`config.mk`:
```
export PLATFORM = ihp-sg13g2
export DESIGN_NAME = line_cache_filler
export DESIGN_NICKNAME = d
export VERILOG_FILES = /design/src/rtl/line_cache_filler.sv
export SDC_FILE = /design/constraint.sdc
export NUM_CORES = 1
export LEC_CHECK = 0
export ABC_AREA = 1
export BUFFER_PORTS_ARGS = -buffer_cell sg13g2_buf_2
export CORE_UTILIZATION = 28
export DETAILED_ROUTE_END_ITERATION = 6
export PLACE_DENSITY = 0.54
export SLEW_MARGIN = 20
export SYNTH_ARGS = -nofsm -noshare
export SYNTH_HDL_FRONTEND = slang
export SYNTH_SLANG_ARGS = --single-unit
```
`constraint.sdc`:
```
create_clock -name clk -period 4.1 [get_ports clk]
set_input_delay 0.205 -clock clk [delete_from_list [all_inputs] [get_ports clk]]
set_output_delay 0.205 -clock clk [all_outputs]
set_load 0.05 [all_outputs]
```
`src/rtl/line_cache_filler.sv`:
```
`default_nettype none
// ============================================================================
// Module      : line_cache_filler
// Description : Fetches one display row from SDRAM in fixed-length bursts and
//               writes it into one half of the line cache.
// Revision    : 1.0 - initial release
// ============================================================================
module line_cache_filler #(
    parameter int WORDS_PER_ROW = 640,
    parameter int BURST_LEN     = 8,
    parameter int LINE_BUDGET   = 1688
) (
    input  logic        clk,
    input  logic        reset,
    input  logic        g_req,
    output logic        g_ack,
    input  logic        g_cache_row,
    input  logic [9:0]  g_sdram_row,
    output logic        sd_req,
    input  logic        sd_ready,
    output logic [19:0] sd_addr,
    input  logic        sd_rdata_valid,
    input  logic [15:0] sd_rdata,
    output logic        wr_en,
    output logic [10:0] wr_address,
    output logic [15:0] wr_data,
    output logic        busy,
    output logic        late
);

    localparam int BEAT_W = (BURST_LEN > 1) ? $clog2(BURST_LEN) : 1;
    localparam int CYC_W  = $clog2(LINE_BUDGET + 1);

    localparam logic [BEAT_W-1:0] LAST_BEAT = BEAT_W'(BURST_LEN - 1);
    localparam logic [10:0]       ROW_END   = 11'(WORDS_PER_ROW);
    localparam logic [CYC_W-1:0]  CYC_MAX   = CYC_W'(LINE_BUDGET);

    typedef enum logic [1:0] {
        IDLE = 2'd0,
        CMD  = 2'd1,
        DATA = 2'd2,
        DONE = 2'd3
    } state_t;

    state_t              state_q,      state_d;
    logic                crow_q,       crow_d;
    logic [9:0]          srow_q,       srow_d;
    logic [9:0]          col_q,        col_d;
    logic [BEAT_W-1:0]   beat_q,       beat_d;
    logic [CYC_W-1:0]    cyc_q,        cyc_d;
    logic                g_ack_q,      g_ack_d;
    logic                wr_en_q,      wr_en_d;
    logic [10:0]         wr_address_q, wr_address_d;
    logic [15:0]         wr_data_q,    wr_data_d;
    logic                late_q,       late_d;

    always_ff @(posedge clk or posedge reset) begin
        if (reset) begin
            state_q      <= IDLE;
            crow_q       <= 1'b0;
            srow_q       <= 10'd0;
            col_q        <= 10'd0;
            beat_q       <= '0;
            cyc_q        <= '0;
            g_ack_q      <= 1'b0;
            wr_en_q      <= 1'b0;
            wr_address_q <= 11'd0;
            wr_data_q    <= 16'd0;
            late_q       <= 1'b0;
        end else begin
            state_q      <= state_d;
            crow_q       <= crow_d;
            srow_q       <= srow_d;
            col_q        <= col_d;
            beat_q       <= beat_d;
            cyc_q        <= cyc_d;
            g_ack_q      <= g_ack_d;
            wr_en_q      <= wr_en_d;
            wr_address_q <= wr_address_d;
            wr_data_q    <= wr_data_d;
            late_q       <= late_d;
        end
    end

    always_comb begin
        state_d      = state_q;
        crow_d       = crow_q;
        srow_d       = srow_q;
        col_d        = col_q;
        beat_d       = beat_q;
        cyc_d        = cyc_q;
        g_ack_d      = g_ack_q;
        wr_en_d      = 1'b0;
        wr_address_d = wr_address_q;
        wr_data_d    = wr_data_q;
        late_d       = late_q;

        // Budget counter runs only while the fetch is in flight and saturates.
        if ((state_q == CMD || state_q == DATA) && cyc_q != CYC_MAX) begin
            cyc_d = cyc_q + CYC_W'(1);
        end
        if ((state_q == CMD || state_q == DATA) && cyc_d == CYC_MAX) begin
            late_d = 1'b1;
        end

        case (state_q)
            IDLE: begin
                if (g_req != g_ack_q) begin
                    crow_d  = g_cache_row;
                    srow_d  = g_sdram_row;
                    col_d   = 10'd0;
                    cyc_d   = '0;
                    state_d = CMD;
                end
            end
            CMD: begin
                if (sd_ready) begin
                    beat_d  = '0;
                    state_d = DATA;
                end
            end
            DATA: begin
                if (sd_rdata_valid) begin
                    wr_en_d      = 1'b1;
                    wr_address_d = {crow_q, col_q};
                    wr_data_d    = sd_rdata;
                    col_d        = col_q + 10'd1;
                    beat_d       = beat_q + BEAT_W'(1);
                    if (beat_q == LAST_BEAT) begin
                        state_d = (({1'b0, col_q} + 11'd1) == ROW_END) ? DONE : CMD;
                    end
                end
            end
            DONE: begin
                // Ack lands after the final write strobe has been presented.
                g_ack_d = ~g_ack_q;
                state_d = IDLE;
            end
            default: begin
                state_d = IDLE;
            end
        endcase
    end

    assign sd_req     = (state_q == CMD);
    assign sd_addr    = {srow_q, col_q};
    assign busy       = (state_q != IDLE);
    assign g_ack      = g_ack_q;
    assign wr_en      = wr_en_q;
    assign wr_address = wr_address_q;
    assign wr_data    = wr_data_q;
    assign late       = late_q;

endmodule
`default_nettype wire

```
==> results of run 1 <==
-- cell usage after synthesis (2+ instances only) --
cell	instances	area share
nand2_2	4	0.0083
nand3_1	8	0.014
a21oi_1	20	0.035
nor3_1	7	0.012
nand2b_1	2	0.0035
xor2_1	2	0.0055
xnor2_1	4	0.011
nand2_1	30	0.042
o21ai_1	7	0.012
buf_1	6	0.0083
nand4_1	3	0.0062
mux2_1	27	0.093
and2_1	2	0.0035
inv_1	35	0.036
nor2b_1	3	0.0052
nor2_1	39	0.054
dfrbpq_1	67	0.63
inv_2	4	0.0055
a22oi_1	3	0.0062
-- report_power, final --
part	switching [mW]	total [mW]	internal (mW)
Sequential	0.0822	1.31	1.23
Combinational	0.613	0.920	0.307
Clock	0.193	0.497	0.303
Total	0.888	2.73	1.84
-- worst min-delay path: stages --
cell	delay [ns]
buf_2	0.06
nor2_1	0.05
a21oi_1	0.03
-- worst paths after layout --
path                            cells past startpoint  slack, ns        to   startpoint
worst max-delay path                               11       2.60  col_q[6]   state_q[0]
worst min-delay path                                3       0.05    crow_q  g_cache_row
worst max register to register                     11       2.60  col_q[6]   state_q[0]
worst min register to register                      2       0.29      late         late
max in group asynchronous                           5       3.19     wr_en        reset
min in group asynchronous                           2       0.15  cyc_q[7]        reset
-- area by class of cell --
cell class,count,share of cell area
Clock inverter,13,0.01080
Clock buffer,17,0.05980
Multi-Input combinational cell,166,0.2591
Timing Repair Buffer,102,0.1359
Inverter,39,0.03350
Sequential cell,67,0.5008
-- cells by family (layout without fill, tap and decap cells) --
kind of cell / count (synthesis) / in the layout / synth area share
buffers and inverters: 45 / 171 / 0.05017
AOI/OAI and AO/OA: 32 / 32 / 0.05811
muxes: 27 / 27 / 0.09343
DFF: 67 / 67 / 0.6260
xor gates and xnor gates: 6 / 6 / 0.01661
and+or+nand+nor: 101 / 101 / 0.1557
-- per-layer routing --
layer,vias to the layer above,global-route usage,wire length [um]
Metal1,1196,-,-
Metal2,927,0.1167,5447
Metal3,11,0.07857,4515
Metal4,0,0,41
Metal5,-,0,0
-- sequential cells by signal (all words and copies together) (netlist names), 2 cells and up --
signal      flops
srow_q         10
cyc_q          11
wr_address     11
beat_q          3
col_q          10
state_q         2
wr_data        16
==> reports/results.tsv, run 1 <==
stage	metric	value	unit
layout	leading cell type in the layout, fill and taps excluded	buf_2	
clock_network	CTS Root Cell	buf_4	
yosys	count of synthesis-stage warnings from yosys	1	
layout	final net count	425	
yosys	post-synthesis average cell area	18.86	um2
timing	slew at the pin closest to its max-slew limit	0.2852	ns
power	Final Power	2.731	mW
clock_network	worst skew pair latency	0.33	ns
worst_setup_path	category of the most critical setup path	register to register	
power	Power Dens Cells	416.8	mW/mm2
clock_network	post-cts resize count	0	
die	Horiz. Die Dim	171.8	um
die	die footprint	0.02953	mm2
die	area of the core	0.01804	mm2
grt	GRT Util Overall	0.04786	
grt	pin count of the biggest net entering global routing	17	
routing	ANT nets after route	0	
timing	Max transition margin	0.8863	
flow_run	max-capacitance violation count	0	
grt	via count of the first global-routing pass	2340	
clock_network	number of H-tree branching levels	4	
run_status	violations in the final reports	max-fanout violations	
die	starting density of the core	0.2907	
routing	per-cell routed wire length	24.76	um
placement	# placed instances	374	
timing	Sum Neg Setup Slack	0	ns
placement	setup slack after placement	2.623	ns
layout	Util after Layout	0.3634	
worst_setup_path	slowest cell on the critical path	nor2_1	
worst_setup_path	worst path required time	4.29	ns
layout	Layout Cells excl Fill	404	
routing	vias after detailed routing	2134	
clock_network	# clock sinks	67	
layout	multi-input logic area	0.001698	mm2
timing	total count of hold-check failures in the final report	0	
clock_network	TritonCTS clock tree	done	
die	tapcells inserted	0	
timing	final setup fails	0	
die	top-level port count	84	
timing	number of pins exceeding their max-slew limit in the final report	0	
run_status	outcome	complete, but fails checks	
worst_setup_path	Worst setup SP type	register	
layout	final standard cell area without fillers	0.006554	mm2
clock_network	number of post-CTS setup repair buffers	0	
worst_setup_path	cell breakdown of the critical path	inv_2, nand2_2, nor2_1, nor2_1, nor2_1, inv_1, nor2_1, inv_1, nor2_1, nand2_1, a221oi_1	
routing	First DRT Iteration DRCs	100	
placement	DP HPWL	7.893	mm
timing	crit path setup slack, layout	2.600	ns
timing	max-fanout violation count	1	
worst_setup_path	arrival time at the worst endpoint	1.69	ns
clock_network	Clock transition at path regs	0.03	ns
placement	area of placed instances	0.006091	mm2
min_path	kind of path behind the tightest hold check	primary input to register	
timing	achievable frequency	0.6667	GHz
die	Die Ht	171.8	um
die	cell row count	35	
yosys	Syn Inst Count	278	
layout	most used cells in the layout excluding fill and tap cells	83 x buf_2, 67 x dfrbpq_1, 48 x inv_1	
grt	GR Overflow Total	0	
power	Max rail drop VDD	5.752	mV
grt	first-pass GRT wire length	15.46	mm
power	Leakage	750.1	nW
clock_network	number of buffers inserted during clock tree synthesis	17	
clock_network	number of hold buffers added after CTS	0	
worst_setup_path	Setup crit end kind	register	
routing	DRT Pass-1 Iters	4	
yosys	number of nets produced by synthesis	310	
timing	worst clock skew	0.003451	ns
layout	synthesis-to-finish area growth	24.98	%
timing	Final period util	0.3658	
yosys	sequential element share of the synthesized area	0.6260	
routing	number of DRC violations after detailed routing	0	
timing	hold slack	0.04867	ns
worst_setup_path	Crit path max-delay family	simple AND/OR/NAND/NOR gates	
timing	unrepaired setup endpoints after global routing	false	
routing	detailed-route vias per instance	5.282	
worst_setup_path	peak fanout along the critical path	6	
grt	number of antenna violations at the first check in global routing	0	
timing	Tmin final	1.500	ns
placement	routability congestion estimate	0.4974	
yosys	synthesized flop and latch total	67	
yosys	post-synthesis instance area	0.005244	mm2
yosys	top_reg_cell synth	dfrbpq_1	
routing	drt total wl	10.00	mm
layout	n_diodes	0	
placement	Port Buf Inserts	83	
worst_setup_path	Slowest Stage Delay on Critical Path	0.24	ns
layout	combined flip-flop and latch cell area	0.003282	mm2
worst_setup_path	count of buffer and inverter cells on the critical path	3	
layout	fraction of final layout cells sized beyond drive strength 1	0.2723	
clock_network	clock buffer depth	2	
yosys	distinct cell type count after synthesis	24	
layout	filler instances	1164	
worst_setup_path	Critical Path Most Common Cell	nor2_1	
Note: power is estimated with default switching activity, not from simulation.
==> run 2, diff against run 1 <==
==> constraint.sdc (replaced) <==
create_clock -name clk -period 1.4 [get_ports clk]
set_input_delay 0.07 -clock clk [delete_from_list [all_inputs] [get_ports clk]]
set_output_delay 0.07 -clock clk [all_outputs]
set_load 0.05 [all_outputs]
==> run 2 against run 1 <==
The flow still finishes with violations (max-fanout violations). Die area unchanged. Global-route usage up 0.31 points. Flip-flop and latch count unchanged. Fmax up 10%. Utilization up 3.7 points. Combinational power rose to 3.1 times the previous value. Wire length up 6.8%. Critical path type unchanged. Highest routed layer unchanged.
==> reports/results.tsv, run 2 (synthesized netlist as in run 1, its figures left out) <==
stage	metric	value	unit
placement	DP HPWL	8.099	mm
routing	Routed Metal2 length	5.872	mm
routing	drt total wl	10.68	mm
timing	slew at the pin closest to its max-slew limit	0.2689	ns
min_path	cell depth of the worst hold path	5	
layout	final standard cell area without fillers	0.007216	mm2
placement	routability congestion estimate	0.4954	
die	cell row count	35	
die	die footprint	0.02953	mm2
clock_network	# clock sinks	67	
layout	Util after Layout	0.4001	
clock_network	Clock transition at path regs	0.03	ns
die	tapcells inserted	0	
worst_setup_path	worst path required time	1.62	ns
placement	area of placed instances	0.006174	mm2
power	Leakage	725.7	nW
worst_setup_path	arrival time at the worst endpoint	1.57	ns
timing	number of pins exceeding their max-slew limit in the final report	0	
grt	GRT Util Overall	0.05097	
die	top-level port count	84	
layout	fraction of final layout cells sized beyond drive strength 1	0.3013	
routing	number of DRC violations after detailed routing	0	
timing	hold slack	0.1172	ns
layout	filler instances	1105	
timing	total count of hold-check failures in the final report	0	
layout	n_diodes	0	
worst_setup_path	peak fanout along the critical path	5	
timing	Max transition margin	0.8928	
routing	First DRT Iteration DRCs	80	
routing	detailed-route vias per instance	5.199	
worst_setup_path	R2R depth	13	
routing	DR WL Metal4	57	um
clock_network	number of H-tree branching levels	4	
timing	Final period util	0.9706	
timing	worst clock skew	0.003703	ns
routing	Metal3 wire len	4.753	mm
die	starting density of the core	0.2907	
worst_setup_path	Slowest Stage Delay on Critical Path	0.21	ns
clock_network	number of buffers inserted during clock tree synthesis	17	
worst_setup_path	Worst setup SP type	register	
timing	Tmin final	1.359	ns
placement	Port Buf Inserts	83	
routing	per-cell routed wire length	23.84	um
clock_network	worst skew pair latency	0.33	ns
layout	synthesis-to-finish area growth	37.61	%
min_path	kind of path behind the tightest hold check	primary input to register	
power	Max rail drop VDD	13.72	mV
layout	most used cells in the layout excluding fill and tap cells	90 x buf_2, 62 x dfrbpq_1, 45 x inv_1	
worst_setup_path	cell breakdown of the critical path	inv_2, nand2_2, nand2_2, nand4_1, buf_2, nor3_2, nand3_1, nor2_2, nand2_1, nand2_1, nand2_1, nand2_1, nand2_1	
grt	first-pass GRT wire length	16.58	mm
clock_network	CTS Root Cell	buf_4	
timing	unrepaired setup endpoints after global routing	true	
die	Horiz. Die Dim	171.8	um
worst_setup_path	category of the most critical setup path	register to register	
worst_setup_path	slowest cell on the critical path	dfrbpq_2	
layout	final net count	469	
timing	final setup fails	0	
grt	number of antenna violations at the first check in global routing	0	
timing	achievable frequency	0.7359	GHz
die	area of the core	0.01804	mm2
worst_setup_path	Setup crit end kind	register	
routing	ANT nets after route	0	
grt	pin count of the biggest net entering global routing	17	
clock_network	clock buffer depth	2	
layout	leading cell type in the layout, fill and taps excluded	buf_2	
timing	max-fanout violation count	1	
run_status	violations in the final reports	max-fanout violations	
grt	via count of the first global-routing pass	2538	
die	Die Ht	171.8	um
worst_setup_path	Critical Path Most Common Cell	nand2_1	
routing	vias after detailed routing	2329	
routing	DRT Pass-1 Iters	4	
layout	max FFs per register	16	
power	Power Dens Cells	1127	mW/mm2
clock_network	TritonCTS clock tree	done	
flow_run	max-capacitance violation count	0	
grt	GR Overflow Total	0	
run_status	outcome	complete, but fails checks	
-- run 2: through the flow --
stage | instances | TNS (ns) | power (mW) | setup WS (ns)
after floorplan | 278 | -0.04604 | 5.792 | -0.04604
after global placement | 382 | 0 | 6.602 | 0.05395
after detailed placement | 382 | 0 | 6.644 | 0.04100
after CTS | 440 | 0 | 8.165 | 0.03631
after global routing | 448 | -0.06571 | 8.544 | -0.04572
final | 448 | 0 | 8.133 | 0.04119
-- run 2: where the power goes --
part	internal (mW)	total [mW]	switching (mW)
logic	0.985	2.83	1.85
registers	3.62	3.85	0.239
clock network	0.887	1.45	0.561
total	5.49	8.13	2.65
-- run 2: area by class of cell --
cell class              count  area (um2)  share of cell area
clock buffers              17       391.9             0.05431
multi-input cells         166        1735              0.2404
clock inverters            13       70.76            0.009806
inverters                  39       225.0             0.03118
repair buffers            146        1502              0.2082
flip-flops and latches     67        3291              0.4561
-- run 2: final timing paths --
path	from	slack [ns]	end
min in group asynchronous	reset	0.38	cyc_q[5]
setup reg to reg	state_q[0]	0.04	late
setup / recovery	state_q[0]	0.04	late
hold reg to reg	late	0.29	late
hold / removal	sd_rdata_valid	0.12	state_q[0]
max in group asynchronous	reset	0.54	wr_address[8]
-- run 2: metal layers --
metal / up-vias / share of wire / GRT usage
Metal5: - / 0 / 0
Metal4: 0 / 0.0053 / 0
Metal3: 12 / 0.44 / 0.08312
Metal2: 1037 / 0.55 / 0.1250
Metal1: 1280 / - / -
-- run 2: what timing repair did --
item / in CTS / in global routing
resized for setup: 0 / 18
setup endpoints to repair: 0 / 12
hold buffers: 28 / 1
hold endpoints to repair: 28 / 3
setup buffers: 0 / 7
-- run 2: critical path, delay by kind of cell, from the launching register on --
family                 cells  cell delay (ns)
AND/OR/NAND/NOR           11             0.86
buffers and inverters      2             0.16
flip-flops                 1             0.21
==> run 3, diff against run 2 <==
--- a/config.mk
+++ b/config.mk
@@ -5,11 +5,12 @@
 export SDC_FILE = /design/constraint.sdc
 export NUM_CORES = 1
 export LEC_CHECK = 0
-export ABC_AREA = 1
+export ABC_AREA = 0
 export BUFFER_PORTS_ARGS = -buffer_cell sg13g2_buf_2
 export CORE_UTILIZATION = 28
 export DETAILED_ROUTE_END_ITERATION = 6
 export PLACE_DENSITY = 0.54
+export REMOVE_ABC_BUFFERS = 1
 export SLEW_MARGIN = 20
 export SYNTH_ARGS = -nofsm -noshare
 export SYNTH_HDL_FRONTEND = slang
==> run 3 against run 2 <==
The flow still finishes with violations (max-fanout violations). Non-clock buffer count fell by 7. Wire length rose by 3.8%. Utilization rose by 0.30 points. Cell count fell by 5.4%. Synthesized cell count fell by 4.3%. Hold slack got worse by 0.039 ns. Clock-buffer cell count did not move. Combinational power fell by 9.5%. Flip-flop and latch count did not move. Critical path type unchanged. Critical endpoint unchanged.
==> reports/results.tsv, run 3 <==
stage	metric	value	unit
timing	Final period util	0.8620	
die	die footprint	0.03091	mm2
min_path	kind of path behind the tightest hold check	primary input to register	
worst_setup_path	Setup crit end kind	register	
die	cell row count	36	
timing	Sum Neg Setup Slack	0	ns
clock_network	number of post-CTS setup repair buffers	0	
routing	ANT nets after route	0	
yosys	top_reg_cell synth	dfrbpq_1	
power	Leakage	771.1	nW
clock_network	number of H-tree branching levels	4	
timing	worst clock skew	0.01055	ns
routing	number of DRC violations after detailed routing	0	
timing	slew at the pin closest to its max-slew limit	0.3186	ns
yosys	distinct cell type count after synthesis	31	
clock_network	TritonCTS clock tree	done	
timing	number of pins exceeding their max-slew limit in the final report	0	
worst_setup_path	end of the worst register-to-register path	late	
grt	GRT Util Overall	0.05059	
worst_setup_path	Worst setup SP type	register	
clock_network	number of buffers inserted during clock tree synthesis	17	
worst_setup_path	worst path required time	1.55	ns
timing	max-fanout violation count	1	
layout	synthesis-to-finish area growth	38.46	%
yosys	synthesized-area fraction occupied by and/or/nand/nor cells	0.1641	
worst_setup_path	Crit path max-delay family	simple AND/OR/NAND/NOR gates	
yosys	Synth area leader	dfrbpq_1	
die	tapcells inserted	0	
yosys	count of synthesis-stage warnings from yosys	1	
layout	filler instances	1154	
power	Power Dens Cells	1136	mW/mm2
flow_run	max-capacitance violation count	0	
timing	Tmin final	1.207	ns
layout	most used cells in the layout excluding fill and tap cells	88 x buf_2, 67 x dfrbpq_1, 40 x mux2_1	
min_path	hold wc startpoint	sd_rdata_valid	
clock_network	clock buffer depth	2	
worst_setup_path	count of buffer and inverter cells on the critical path	0	
layout	max FFs per register	16	
worst_setup_path	slowest cell on the critical path	nand3_1	
power	Max rail drop VDD	7.259	mV
die	top-level port count	84	
yosys	share of the synthesized area in compound gates (AO/OA/AOI/OAI)	0.04442	
placement	# placed instances	366	
timing	achievable frequency	0.8286	GHz
worst_setup_path	category of the most critical setup path	register to register	
routing	First DRT Iteration DRCs	117	
layout	n_diodes	0	
grt	first-pass GRT wire length	17.53	mm
worst_setup_path	arrival time at the worst endpoint	1.36	ns
yosys	post-synthesis average cell area	20.87	um2
worst_setup_path	peak fanout along the critical path	7	
yosys	multiplexer area fraction after synthesis	0.1307	
worst_setup_path	Slowest Stage Delay on Critical Path	0.31	ns
worst_setup_path	cell breakdown of the critical path	nand3_1, nor4_2, mux2_1, a221oi_1	
run_status	violations in the final reports	max-fanout violations	
grt	GR Overflow Total	0	
clock_network	CTS Root Cell	buf_8	
placement	Port Buf Inserts	83	
grt	pin count of the biggest net entering global routing	17	
layout	leading cell type in the layout, fill and taps excluded	buf_2	
yosys	combinational family with the most area after synthesis	simple AND/OR/NAND/NOR gates	
die	area of the core	0.01907	mm2
timing	Max transition margin	0.8729	
worst_setup_path	R2R Path Start	cyc_q[0]	
min_path	worst hold path endpoint	beat_q[0]	
layout	final net count	445	
layout	multi-input logic area	0.002087	mm2
layout	fraction of final layout cells sized beyond drive strength 1	0.2618	
timing	final setup fails	0	
timing	total count of hold-check failures in the final report	0	
yosys	post-synthesis instance area	0.005552	mm2
yosys	Synth top area share	0.5912	
placement	routability congestion estimate	0.4981	
worst_setup_path	setup slack, reg-to-reg	0.19	ns
yosys	xor/xnor cell area share of the yosys netlist	0.03660	
die	Horiz. Die Dim	175.8	um
routing	per-cell routed wire length	26.15	um
routing	DRT Pass-1 Iters	5	
routing	vias after detailed routing	2366	
layout	Layout Cells excl Fill	424	
die	starting density of the core	0.2911	
yosys	Syn Inst Count	266	
clock_network	# clock sinks	67	
die	Die Ht	175.8	um
timing	unrepaired setup endpoints after global routing	false	
grt	number of antenna violations at the first check in global routing	0	
worst_setup_path	R2R depth	4	
min_path	cell depth of the worst hold path	4	
clock_network	worst skew pair latency	0.30	ns
yosys	most used standard cells in the synthesized netlist	67 x dfrbpq_1, 40 x mux2_1, 24 x nor2_1, 15 x nand2_1, 14 x inv_1	
routing	drt total wl	11.09	mm
clock_network	Clock transition at path regs	0.03	ns
yosys	leading cell type by number of instances after synthesis	dfrbpq_1	
grt	via count of the first global-routing pass	2623	
placement	DP HPWL	8.221	mm
routing	detailed-route vias per instance	5.580	
yosys	sequential element share of the synthesized area	0.5912	
layout	combined flip-flop and latch cell area	0.003282	mm2
yosys	synthesized flop and latch total	67	
run_status	outcome	complete, but fails checks	
yosys	top post-synthesis cells by area	dfrbpq_1 59%, mux2_1 13%, nor2_1 3.1%	
run 3: changes by cell type after synthesis, sizes merged, moves of 6 or more:
| cell | previous run | this run |
|---|---|---|
| mux2 | 27 | 40 |
| inv | 39 | 14 |
| a21oi | 20 | 10 |
| nor4 | 0 | 6 |
| nor2 | 40 | 24 |
| nand2 | 34 | 16 |
run 3: cell type report:
cell class,instances,area share
clock buffers,17,0.09747
clock inverters,13,0.009205
inverters,14,0.009913
multi-input cells,174,0.2714
flip-flops and latches,67,0.4270
repair buffers,139,0.1850
run 3: metrics by stage:
stage / worst slack, ns / utilization / area (um2) / power (mW) / hold slack, ns
2_1_floorplan: -0.2333 / - / 5445 / 5.479 / 0.1941
3_3_place_gp: 0.2667 / 0.3361 / 6410 / 6.258 / 0.2628
3_5_place_dp: 0.1957 / 0.3361 / 6410 / 6.276 / 0.2634
4_1_cts: 0.1855 / 0.4031 / 7688 / 8.809 / 0.06727
5_1_grt: 0.09289 / 0.4031 / 7688 / 9.117 / 0.09681
6_report: 0.1931 / 0.4031 / 7688 / 8.733 / 0.07818
run 3: cell families (layout without fill, tap and decap cells):
kind of cell | Yosys count | after routing
simple gates | 95 | 95
buf+inv | 25 | 183
compound gates | 25 | 25
mux | 40 | 40
xor+xnor | 14 | 14
flops | 67 | 67
run 3: worst max-delay path by stage:
stage / start / to / slack (ns) / depth (start not counted)
final: cyc_q[0] / late / 0.19 / 4
after global routing: state_q[0] / sd_req / 0.09 / 4
after CTS: state_q[0] / sd_req / 0.19 / 4
after detailed placement: cyc_q[0] / late / 0.20 / 4
after global placement: cyc_q[0] / late / 0.27 / 4
after floorplan: state_q[1] / col_q[9] / -0.23 / 4
run 3: layer usage:
layer	global-route usage	wire (um)	vias up
Metal2	0.1181	5407	1060
Metal4	0	106	0
Metal3	0.08724	5575	20
Metal1	-	-	1286
Metal5	0	0	-
run 3: what timing repair did:
action                    CTS  global route
hold buffers               28             0
resized for setup           0             0
hold endpoints to repair   29             0
run 3: where the power goes:
| part | switching [mW] | internal, mW | total (mW) |
|---|---|---|---|
| sequential | 0.270 | 3.46 | 3.73 |
| combinational | 1.64 | 0.923 | 2.56 |
| clock | 0.710 | 1.73 | 2.45 |
| total | 2.62 | 6.11 | 8.73 |
run 3: worst min-delay path, cell delays in order:
cell and delay, ns:
buf_2 0.08, nand2_1 0.07, nor2_1 0.07, nor3_1 0.04
